--- src/rtl/pulse_stretcher.sv ---
// Output-side pulse conditioner: stretches short events into pulses with a
// guaranteed minimum ON time and a minimum OFF gap, measured in prescaled ticks.
module pulse_stretcher #(
  parameter int CLK_DIV = 10000,
  parameter int TW      = 8,
  parameter bit RETRIG  = 1'b0
) (
  input  logic          clk,
  input  logic          res_n,
  input  logic          ena,
  input  logic [TW-1:0] on_time,
  input  logic [TW-1:0] off_time,
  input  logic          event_in,
  output logic          data_out,
  output logic          busy,
  output logic          pending
);

  localparam int PW = $clog2(CLK_DIV);
  localparam logic [PW-1:0] PRE_LAST = PW'(CLK_DIV - 1);

  typedef enum logic [1:0] {
    S_IDLE,
    S_ON,
    S_GAP
  } state_e;

  state_e        state_q, state_d;
  logic [PW-1:0] pre_q, pre_d;
  logic [TW:0]   tick_q, tick_d;
  logic [TW-1:0] limit_q, limit_d;
  logic          pend_q, pend_d;
  logic          expire;

  // The duration of the current phase is latched on entry, so later edits
  // to on_time/off_time only affect the next phase.
  assign expire = (pre_q == PRE_LAST) && (tick_q == {1'b0, limit_q});

  always_comb begin
    state_d = state_q;
    pend_d  = pend_q;
    limit_d = limit_q;
    if (pre_q == PRE_LAST) begin
      pre_d  = '0;
      tick_d = tick_q + 1'b1;
    end else begin
      pre_d  = pre_q + 1'b1;
      tick_d = tick_q;
    end

    case (state_q)
      S_IDLE: begin
        pre_d  = '0;
        tick_d = '0;
        if (event_in) begin
          state_d = S_ON;
          limit_d = on_time;
        end
      end
      S_ON: begin
        if (RETRIG && event_in) begin
          pre_d   = '0;
          tick_d  = '0;
          limit_d = on_time;
        end else begin
          if (event_in) pend_d = 1'b1;
          if (expire) begin
            state_d = S_GAP;
            pre_d   = '0;
            tick_d  = '0;
            limit_d = off_time;
          end
        end
      end
      S_GAP: begin
        if (expire) begin
          pre_d  = '0;
          tick_d = '0;
          if (pend_q || event_in) begin
            state_d = S_ON;
            pend_d  = 1'b0;
            limit_d = on_time;
          end else begin
            state_d = S_IDLE;
          end
        end else if (event_in) begin
          pend_d = 1'b1;
        end
      end
      default: begin
        state_d = S_IDLE;
        pre_d   = '0;
        tick_d  = '0;
      end
    endcase

    // Disabling forces a clean idle so re-enabling never resumes a stale pulse.
    if (!ena) begin
      state_d = S_IDLE;
      pre_d   = '0;
      tick_d  = '0;
      pend_d  = 1'b0;
    end
  end

  always_ff @(posedge clk) begin
    if (!res_n) begin
      state_q <= S_IDLE;
      pre_q   <= '0;
      tick_q  <= '0;
      limit_q <= '0;
      pend_q  <= 1'b0;
    end else begin
      state_q <= state_d;
      pre_q   <= pre_d;
      tick_q  <= tick_d;
      limit_q <= limit_d;
      pend_q  <= pend_d;
    end
  end

  assign data_out = ena ? (state_q == S_ON) : event_in;
  assign busy     = (state_q != S_IDLE);
  assign pending  = RETRIG ? 1'b0 : pend_q;

endmodule
--- config.mk ---
export PLATFORM = asap7
export DESIGN_NAME = pulse_stretcher
export DESIGN_NICKNAME = d
export VERILOG_FILES = /design/src/rtl/pulse_stretcher.sv
export SDC_FILE = /design/constraint.sdc
export NUM_CORES = 1
export LEC_CHECK = 0
export ABC_AREA = 1
export BUFFER_PORTS_ARGS = -buffer_cell BUFx4_ASAP7_75t_R
export CAP_MARGIN = 0
export CORE_ASPECT_RATIO = 0.9
export CORE_MARGIN = 1
export CORE_UTILIZATION = 58
export CORNER = TC
export DETAILED_ROUTE_END_ITERATION = 10
export PLACE_DENSITY_LB_ADDON = 0.1
export SLEW_MARGIN = 5
export SYNTH_ARGS = -nofsm -noshare
export SYNTH_HDL_FRONTEND = slang
export SYNTH_SLANG_ARGS = --single-unit
--- constraint.sdc ---
# times in ps, capacitances in fF
create_clock -name clk -period 640 [get_ports clk]
set_input_delay 64 -clock clk [delete_from_list [all_inputs] [get_ports clk]]
set_output_delay 64 -clock clk [all_outputs]
set_load 3 [all_outputs]
# == Word level (Yosys, flattened, before mapping) ==
# Cells that the tools add are included.
# totals
regBits,34
in_bits,20
out_inout_bits,3
elab_cells,47
# op_classes
n_addsub,2
eq_ne,9
muxes,15
n_bitwise,3
n_reduce_logical,13
# ops
cell,count
two-way mux 8 bit,4
one-hot mux 8 bit (3 select lines),1
adder 14 x 1 -> 14 bit (second input constant),1
equality test 14 bit (second input constant),1
adder 9 x 1 -> 9 bit (second input constant),1
equality test 9 x 8 -> 1 bit,1
!= test 2 bit (second input constant),4
two-way mux 2 bit,3
one-hot mux 2 bit (3 select lines),1
two-way mux 1 bit,5
AND reduction 5 bit,1
OR reduction 5 bit,1
AND reduction 2 bit,2
nonzero test 2 bit,2
OR reduction 4 bit,1
!= test 3 bit (second input constant),1
NOT 1 bit,3
AND reduction 3 bit,1
nonzero test 3 bit,1
equality test 2 x 1 -> 1 bit (second input constant),1
equality test 2 bit (second input constant),1
zero test 2 bit,1
one-hot mux 1 bit (2 select lines),1
OR reduction 2 bit,1
2 further kinds,2

# == Logic depth before layout (Yosys ltp) ==
# Gate-level depths: netlist of the first run.
# depth
ltp_word,4
mapped_depth,11
depth_no_buf,11

# == Least setup slack after synthesis of the first run ==
# OpenSTA, ideal clock, no wires.
# synth_timing
path_kind,register to register
startpoint,register pre_q[0]
endpoint,register pre_q[8]
setup_ps,20.5
t_arrival_ps,260.0
path_slack_ps,359.5
stages_incl_launch_ff,11
n_path_buf,1
cell_sequence,DFFHQNx1 > NOR2x2 > NAND2x2 > INVx2 > NAND2x2 > NOR2x2 > INVx4 > OAI21x1 > NOR2x2 > BUFx6f > AND4x2
# synth_via
elab_chain_cells,3
# synth_rtl
element,line,source
"start, declared",29,"logic [PW-1:0] pre_q, pre_d;"
"start signal, assigned",115,pre_q <= pre_d;
"parallel branches: the longest is 3 deep, another holds adder 14 x 1 -> 14 bit",--,
# Several ways; the timed one is not identified.
# A chain may end at the register's enable or synchronous reset.

# == Worst setup path after layout of the first run ==
# layout_timing
startpoint,register state_q[1]
endpoint,output port data_out
# layout_via
elab_chain_cells,2
# layout_rtl
element,line,source
"start, declared",28,"state_e state_q, state_d;"
"start signal, assigned",114,state_q <= state_d;
equality test 2 x 1 -> 1 bit,122,assign data_out = ena ? (state_q == S_ON) : event_in;
two-way mux 1 bit,122,
"end, declared",14,"output logic data_out,"
# No other way between the ends.

==> results of run 1 <==
-- state kept, by name, summed over array words and instances, names as in the netlist --
signal   count
pre_q       14
tick_q       9
limit_q      8
state_q      2
pending      1
-- metrics by stage --
stage,hold WS (ps),instances,power (mW)
4_1_cts,57.50,354,0.1373
3_3_place_gp,70.51,347,0.09740
3_5_place_dp,72.19,347,0.09749
5_1_grt,57.42,354,0.1409
6_report,59.57,354,0.1366
2_1_floorplan,69.13,279,0.09205
-- tightest hold or removal path: cells and delay by family --
kind / cells / cell delay, ps
AO/OA/AOI/OAI: 2 / 28
buffers and inverters: 1 / 24
AND/OR/NAND/NOR: 1 / 13
-- placed cells by master (no fill, tap or decap), drive strengths merged --
| cell | count |
|---|---|
| INV | 47 |
| DFFHQN | 34 |
| NOR2 | 31 |
| BUF | 29 |
| NAND2 | 25 |
| AO21 | 20 |
| AOI21 | 19 |
| AND3 | 16 |
| OAI21 | 14 |
| XOR2 | 14 |
| NAND3 | 13 |
| XNOR2 | 10 |
| AND2 | 6 |
| OR3 | 5 |
| NOR3 | 4 |
| AND4 | 4 |
| AO22 | 3 |
| OA21 | 2 |
| OR4 | 1 |
| OR2 | 1 |
| AND5 | 1 |
| AOI211 | 1 |
| AOI22 | 1 |
| OR5 | 1 |
-- cell families after synthesis --
kind of cell | count (synthesis)
buffers and inverters | 53
XOR/XNOR | 24
AO/OA/AOI/OAI | 60
AND/OR/NAND/NOR | 108
flip-flops | 34
-- report_power, final --
part | switching [mW] | leakage, nW | total [mW] | internal [mW]
logic | 0.0142 | 23.5 | 0.0277 | 0.0135
registers | 0.00231 | 7.49 | 0.0669 | 0.0646
clock network | 0.0210 | 0.955 | 0.0420 | 0.0210
-- worst paths after layout --
kind	end	slack, ps	startpoint	cells after the start
worst max register to register	pre_q[10]$_SDFF_PP0_	304	state_q[1]$_SDFFE_PN0P_	8
worst max-delay path	data_out	272	state_q[1]$_SDFFE_PN0P_	6
worst min-delay path	pending$_SDFFE_PN0P_	60	event_in	4
worst min register to register	pre_q[0]$_SDFF_PP0_	72	pre_q[0]$_SDFF_PP0_	1
-- layout make-up --
| class | count | area, µm² | area share [%] |
|---|---|---|---|
| clock buffer | 7 | 0.7727 | 2.019 |
| inverter | 47 | 2.172 | 5.676 |
| multi-input combinational | 192 | 21.65 | 56.57 |
| sequential | 34 | 9.914 | 25.90 |
| tap | 52 | 1.516 | 3.962 |
| timing repair buffer | 22 | 2.245 | 5.867 |
-- per-layer routing --
| metal | part of all wire (%) | vias to the layer above | GRT usage, % |
|---|---|---|---|
| M5 | 1.5 | 0 | 1.889 |
| M6 | 0 | 0 | 0 |
| M4 | 9.7 | 7 | 3.644 |
| M3 | 44 | 80 | 13.55 |
| M1 | - | 945 | - |
| M7 | 0 | - | 0 |
| M2 | 44 | 1173 | 18.34 |
==> results.toml, run 1 <==
[logic_synthesis]
synth_compound_area_share_pct = 19.00
yosys_register_bits = 34
avgSynthCellArea_um2 = 0.1230
yosys_warnings = 1
synth_comb_area_leader = "simple AND/OR/NAND/NOR gates"
synthAdderAreaFrac_pct = 0
yosysMostFrequentCell = "INVx1"
yosysTopAreaCellShare_pct = 28.90
yosysUniqueCellTypes = 32
yosysTopAreaCell = "DFFHQNx1"
synthTopCellsByArea = "DFFHQNx1, NOR2x1, XOR2x2, AOI21x1, NAND3x1"
async_flop_share_pct = 0
synth_xor_area_share_pct = 11.30
ys_seq_area_share_pct = 28.90
yosys.area_share.simple_pct = 32.81
syn_area_um2 = 34.31
ys.flop_type = "DFFHQNx1"
syn-num-nets = 299
syn_inst = 279
synthTopCellsByCount = "INVx1, DFFHQNx1, NOR2x1"

[floorplan]
rows = 26
core_um2 = 56.48
die_w_um = 10.11
dieArea_um2 = 93.94
die_h_um = 9.295
start_util_pct = 60.74
num_io_pins = 23

[placement]
io_buffers = 22
place_hpwl_um = 438.1
dpl_cell_area_um2 = 37.50
gp_congestion = 0.5300
place_ws_ps = 305.5

[power_and_ir_drop]
ir_drop_v = 0.0009226
p_leak_nw = 31.99
power.density_nw_per_um2 = 3569

[clock_network]
cts_tree = "built"
postCtsSetupBuffers = 0
h-tree-depth = 2
numCtsBuffers = 5
path_clk_slew_ps = 31
cts.hold.buffers_added = 0
insertion_delay_ps = 52
cts_resized = 0
cts.sinks = 34
cts_buffer_depth = 2
cts_root_buf = "BUFx2"

[worst_setup_path]
endpoint_kind = "output pin"
cpMaxStageDelayCell = "DFFHQNx1"
crit_chain = "INVx1 > NOR2x1 > INVx1 > NAND2x1 > OA21x2 > BUFx4"
cp.required_ps = 576
cp_slowest_stage_delay_ps = 94
path_class = "reg -> out"
cpMostUsedCell = "INVx1"
path_max_fanout = 13
cp_num_buf_inv = 3
path_delay_family = "flip-flops"
worst_setup_path_start_kind = "flip-flop"
cp.arrival_ps = 304

[hold_path]
hp-class = "in -> reg"

[global_route]
grt_pass1_vias = 2125
overflow = 0
grt_pass1_wl_um = 922
grt_usage_pct = 7.632
grt_max_degree = 14

[finish]
num-nets-final = 322
final_area_um2 = 38.27
area_growth_pct = 11.56
final_util_pct = 67.76
drive_gt1_share_pct = 24.17
antenna_cells = 0
fill_cells = 314

[timing]
fin_crit_sh_pct = 57.57
max_slew_margin_pct = 61.08
finalWorstSetupSlack_ps = 271.6
timing.fmax_mhz = 2714
slew_violations = 0
rsz0062_at_grt = "no"
finalSetupTns_ps = 0
setup_violations = 0
tightest_slew_ps = 124.5
finClkSkew_ps = 4.875
final-hold-violation-count = 0
fin_crit_ps = 368.4

[route]
wl_m3_um = 236
wl_m2_um = 238
m4WireLength_um = 52
drt_wl_total_um = 536
vias = 2205
drc_errors = 0
routedWlPerCell_um = 1.514
dr.pass1.iters = 3
drt-vias-per-instance = 6.229
ant_nets = 0
drt-initial-drc-count = 30

[run_status]
outcome = "complete, no violations"

[run]
cap_violations = 0
Note: power is estimated with default switching activity, not from simulation.
==> run 2, diff against run 1 <==
--- a/config.mk
+++ b/config.mk
@@ -5,12 +5,12 @@
 export SDC_FILE = /design/constraint.sdc
 export NUM_CORES = 1
 export LEC_CHECK = 0
-export ABC_AREA = 1
+export ABC_AREA = 0
 export BUFFER_PORTS_ARGS = -buffer_cell BUFx4_ASAP7_75t_R
 export CAP_MARGIN = 0
 export CORE_ASPECT_RATIO = 0.9
 export CORE_MARGIN = 1
-export CORE_UTILIZATION = 58
+export CORE_UTILIZATION = 53
 export CORNER = TC
 export DETAILED_ROUTE_END_ITERATION = 10
 export PLACE_DENSITY_LB_ADDON = 0.1
==> constraint.sdc (replaced) <==
# times in ps, capacitances in fF
create_clock -name clk -period 330 [get_ports clk]
set_input_delay 33 -clock clk [delete_from_list [all_inputs] [get_ports clk]]
set_output_delay 33 -clock clk [all_outputs]
set_load 3 [all_outputs]
==> results.toml, run 2 <==
[route]
vias = 1735
drt-vias-per-instance = 6.426
drt_wl_total_um = 424
ant_nets = 0
routedWlPerCell_um = 1.570
dr.pass1.iters = 2
drc_errors = 0
drt-initial-drc-count = 29

[finish]
layout_commonest_cell = "DFFHQNx1"
multi_input_comb_area_um2 = 15.95
final_util_pct = 64.52
num-nets-final = 242
register_area_um2 = 9.914
final_cell_mix = "DFFHQNx1, NAND2x1, AND3x1, BUFx4, OA211x2"
area_growth_pct = 16.46
drive_gt1_share_pct = 41.44
largest_reg_flops = 14
final_area_um2 = 31.16
stdcell_count = 270
top_register = "pre_q"
antenna_cells = 0
fill_cells = 237
largestRegisters = "pre_q (14), tick_q (9), limit_q (8)"

[logic_synthesis]
synthTopCellsByArea = "DFFHQNx1, NAND2x1, AND3x1, AOI221x1, XNOR2x2"
synthTopCellsByCount = "DFFHQNx1, NAND2x1, AND3x1"
syn-num-nets = 210
ys_seq_area_share_pct = 37.06
yosysUniqueCellTypes = 30
ys.flop_type = "DFFHQNx1"
yosys_register_bits = 34
avgSynthCellArea_um2 = 0.1408
yosysTopAreaCell = "DFFHQNx1"
yosys_warnings = 1
syn_inst = 190
yosysTopAreaCellShare_pct = 37.06
async_flop_share_pct = 0
syn_area_um2 = 26.75
yosysMostFrequentCell = "DFFHQNx1"

[worst_setup_path]
path_max_fanout = 5
cp_slowest_stage_delay_ps = 65
path_class = "reg -> reg"
worst_setup_path_start_kind = "flip-flop"
cp.arrival_ps = 356
cp.required_ps = 369
endpoint_kind = "flip-flop"
cpMaxStageDelayCell = "DFFHQNx1"
crit_chain = "OR3x1 > OR2x2 > OR5x1 > OR4x1 > XOR2x2 > AND2x4"

[power_and_ir_drop]
p_leak_nw = 27.76
power.density_nw_per_um2 = 6863
ir_drop_v = 0.001552
total_power_mw = 0.2138

[timing]
fin_crit_ps = 317.2
finalSetupTns_ps = 0
timing.fmax_mhz = 3153
fin_hold_ws_ps = 20.52
finClkSkew_ps = 3.974
slew_violations = 0
rsz0062_at_grt = "no"
setup_violations = 0
max_slew_margin_pct = 72.43
tightest_slew_ps = 88.24
finalWorstSetupSlack_ps = 12.84
final-hold-violation-count = 0
fin_crit_sh_pct = 96.11

[global_route]
grt_pass1_wl_um = 719
grt_pass1_vias = 1701
overflow = 0
grt_usage_pct = 6.725
grt_max_degree = 11

[floorplan]
die_h_um = 8.740
rows = 24
num_io_pins = 23
core_um2 = 48.29
die_w_um = 9.489
start_util_pct = 55.40
dieArea_um2 = 82.93

[clock_network]
cts_root_buf = "BUFx2"
path_clk_slew_ps = 28
cts_resized = 0
numCtsBuffers = 5
cts_tree = "built"
cts.sinks = 34
postCtsSetupBuffers = 0
cts.hold.buffers_added = 0
insertion_delay_ps = 50
h-tree-depth = 2
cts_buffer_depth = 2

[run]
cap_violations = 0

[placement]
place_ws_ps = 18.55
io_buffers = 22
place_hpwl_um = 349.4
gp_congestion = 0.5056
dpl_cell_area_um2 = 30.65
dp.cells = 263

[hold_path]
hp-class = "in -> reg"

[run_status]
outcome = "complete, no violations"
[run 2: cell types whose count changed in the layout (fill, tap and decap cells not counted), sizes merged, moves of 7 or more]
cell	before	now
AOI221	0	8
XOR2	14	4
AOI21	19	1
INV	47	6
NOR2	31	3
NAND3	13	1
OAI21	14	7
BUF	29	39
AND3	16	23
OR2	1	9
OA211	0	13
AO21	20	2
[run 2: path summary, 6_finish.rpt]
path / start / end / slack [ps] / depth (start not counted)
worst min register to register: limit_q[6]$_SDFFE_PN0P_ / limit_q[6]$_SDFFE_PN0P_ / 60 / 1
worst max register to register: pre_q[2]$_SDFF_PP0_ / tick_q[8]$_SDFFE_PP0P_ / 13 / 6
worst max-delay path: pre_q[2]$_SDFF_PP0_ / tick_q[8]$_SDFFE_PP0P_ / 13 / 6
worst min-delay path: res_n / pending$_SDFFE_PN0P_ / 21 / 3
[run 2: layout make-up]
cell class | instances | share of cell area (%)
Timing Repair Buffer | 32 | 10.01
Sequential cell | 34 | 31.82
Clock buffer | 7 | 1.638
Tap cell | 48 | 4.492
Inverter | 6 | 0.8423
Multi-Input combinational cell | 143 | 51.19
[run 2: metal layers]
metal  part of all wire, %  wire [µm]  GRT usage, %  vias up
M4                     6.8         29         3.198        9
M6                       0          0             0        0
M5                     1.9          8         2.154        0
M7                       0          0             0        -
M3                      50        214         13.51       52
M1                       -          -             -      739
M2                      41        172         13.90      935
[run 2: cells by family after synthesis]
group                     share of synthesized area [%]
and+or+nand+nor                                   32.37
buffers and inverters                             3.324
xor gates and xnor gates                          8.392
DFF                                               37.06
AOI/OAI and AO/OA                                 18.86
[run 2: critical path, delay by kind of cell, from the launching register on]
family | cells | cell delay [ps]
xor+xnor | 1 | 36
simple gates | 5 | 204
flops | 1 | 65
[run 2: report_power, final]
part / internal, mW / total (mW) / switching (mW)
logic: 0.0165 / 0.0286 / 0.0120
registers: 0.124 / 0.126 / 0.00236
clock network: 0.0214 / 0.0588 / 0.0374
total: 0.162 / 0.214 / 0.0517
==> run 3, diff against run 2 <==
--- a/config.mk
+++ b/config.mk
@@ -13,7 +13,7 @@
 export CORE_UTILIZATION = 53
 export CORNER = TC
 export DETAILED_ROUTE_END_ITERATION = 10
-export PLACE_DENSITY_LB_ADDON = 0.1
+export PLACE_DENSITY = 0.76
 export SLEW_MARGIN = 5
 export SYNTH_ARGS = -nofsm -noshare
 export SYNTH_HDL_FRONTEND = slang
==> results.toml, run 3 (synthesized netlist as in run 2, its figures left out) <==
[global_route]
overflow = 0
grt_pass1_wl_um = 728
grt_usage_pct = 6.766
grt_max_degree = 11
grt_pass1_vias = 1662

[timing]
finalWorstSetupSlack_ps = 13.43
setup_violations = 0
timing.fmax_mhz = 3159
fin_crit_sh_pct = 95.93
max_slew_margin_pct = 70.46
tightest_slew_ps = 94.54
rsz0062_at_grt = "no"
fin_crit_ps = 316.6
finClkSkew_ps = 5.180
final-hold-violation-count = 0
finalSetupTns_ps = 0
slew_violations = 0

[worst_setup_path]
cpMaxStageDelayCell = "DFFHQNx1"
reg2reg_depth = 6
cp.required_ps = 369
timing.rr.start = "pre_q[0]$_SDFF_PP0_"
rrSetupSlack_ps = 13
cp.arrival_ps = 356
endpoint_kind = "flip-flop"
path_class = "reg -> reg"
r2r_end = "tick_q[8]$_SDFFE_PP0P_"
crit_chain = "OR3x1 > OR2x2 > OR5x1 > OR4x1 > XOR2x2 > AND2x4"
path_max_fanout = 5
worst_setup_path_start_kind = "flip-flop"
path_delay_family = "simple AND/OR/NAND/NOR gates"
cp_num_buf_inv = 0
cp_slowest_stage_delay_ps = 74

[floorplan]
num_io_pins = 23
rows = 24
die_w_um = 9.489
dieArea_um2 = 82.93
start_util_pct = 55.40
core_um2 = 48.29
die_h_um = 8.740

[clock_network]
h-tree-depth = 2
path_clk_slew_ps = 32
cts_resized = 0
cts.sinks = 34
cts_buffer_depth = 2
insertion_delay_ps = 52
numCtsBuffers = 5
cts_root_buf = "BUFx2"
cts_tree = "built"
cts.hold.buffers_added = 0
postCtsSetupBuffers = 0

[finish]
layout_commonest_cell = "DFFHQNx1"
area_growth_pct = 16.40
final_cell_mix = "DFFHQNx1, NAND2x1, AND3x1, BUFx4, OA211x2"
top_register = "pre_q"
antenna_cells = 0
final_area_um2 = 31.14
num-nets-final = 239
largestRegisters = "pre_q (14), tick_q (9), limit_q (8)"
final_util_pct = 64.49
drive_gt1_share_pct = 40.91
largest_reg_flops = 14

[placement]
io_buffers = 22
place_hpwl_um = 337.5
dpl_cell_area_um2 = 30.38
place_ws_ps = 20.00
gp_congestion = 0.5355

[power_and_ir_drop]
power.density_nw_per_um2 = 7431
p_leak_nw = 27.52
ir_drop_v = 0.001756

[run_status]
outcome = "complete, no violations"

[route]
drc_errors = 0
routedWlPerCell_um = 1.597
drt_wl_total_um = 428
dr.pass1.iters = 3
ant_nets = 0
vias = 1778
drt-initial-drc-count = 33
drt-vias-per-instance = 6.634

[hold_path]
worstHoldPathCells = 3
min_from = "res_n"
min_to = "pending$_SDFFE_PN0P_"
hp-class = "in -> reg"

[run]
cap_violations = 0
==> run 3: cell count changes in the layout (fill, tap and decap cells not counted) <==
cell | previous run | this run
BUFx10 | 0 | 1
BUFx2 | 7 | 6
BUFx3 | 10 | 7
BUFx4f | 0 | 1
==> run 3: worst max path at each step <==
stage	slack (ps)	cells past startpoint	start	end
6_report	13	6	pre_q[0]$_SDFF_PP0_	tick_q[8]$_SDFFE_PP0P_
5_1_grt	6	6	pre_q[0]$_SDFF_PP0_	tick_q[8]$_SDFFE_PP0P_
4_1_cts	13	6	pre_q[9]$_SDFF_PP0_	tick_q[8]$_SDFFE_PP0P_
3_5_place_dp	20	6	pre_q[9]$_SDFF_PP0_	tick_q[8]$_SDFFE_PP0P_
3_3_place_gp	23	6	pre_q[9]$_SDFF_PP0_	tick_q[8]$_SDFFE_PP0P_
2_1_floorplan	14	7	pre_q[9]$_SDFF_PP0_	tick_q[8]$_SDFFE_PP0P_
==> run 3: tightest hold or removal path: stages <==
cell    delay, ps
BUFx4          24
AND3x1         16
AND3x1         16
==> run 3: metal layers <==
layer | wire length, µm | GRT usage [%] | share of wire, %
M4 | 38 | 3.098 | 8.9
M7 | 0 | 0 | 0
M2 | 185 | 16.35 | 43
M3 | 190 | 11.49 | 44
M5 | 14 | 2.410 | 3.3
M6 | 0 | 0 | 0
==> run 3: power breakdown <==
group | switching [mW] | internal (mW)
sequential | 0.00247 | 0.124
clock | 0.0400 | 0.0365
combinational | 0.0119 | 0.0165
==> run 3: stage by stage <==
step | instances | power, mW | hold slack, ps
after floorplan | 190 | 0.1509 | 49.36
after global placement | 260 | 0.1598 | 61.23
after detailed placement | 260 | 0.1604 | 62.82
after CTS | 268 | 0.2324 | 18.79
after global routing | 268 | 0.2372 | 16.68
final | 268 | 0.2314 | 19.14
==> run 3: cell type report <==
cell class | instances | area, µm²
sequential | 34 | 9.914
fill | 245 | 17.15
timing repair buffer | 29 | 2.858
inverter | 6 | 0.2624
multi-input combinational | 143 | 15.95
tap | 48 | 1.400
clock buffer | 8 | 0.7582
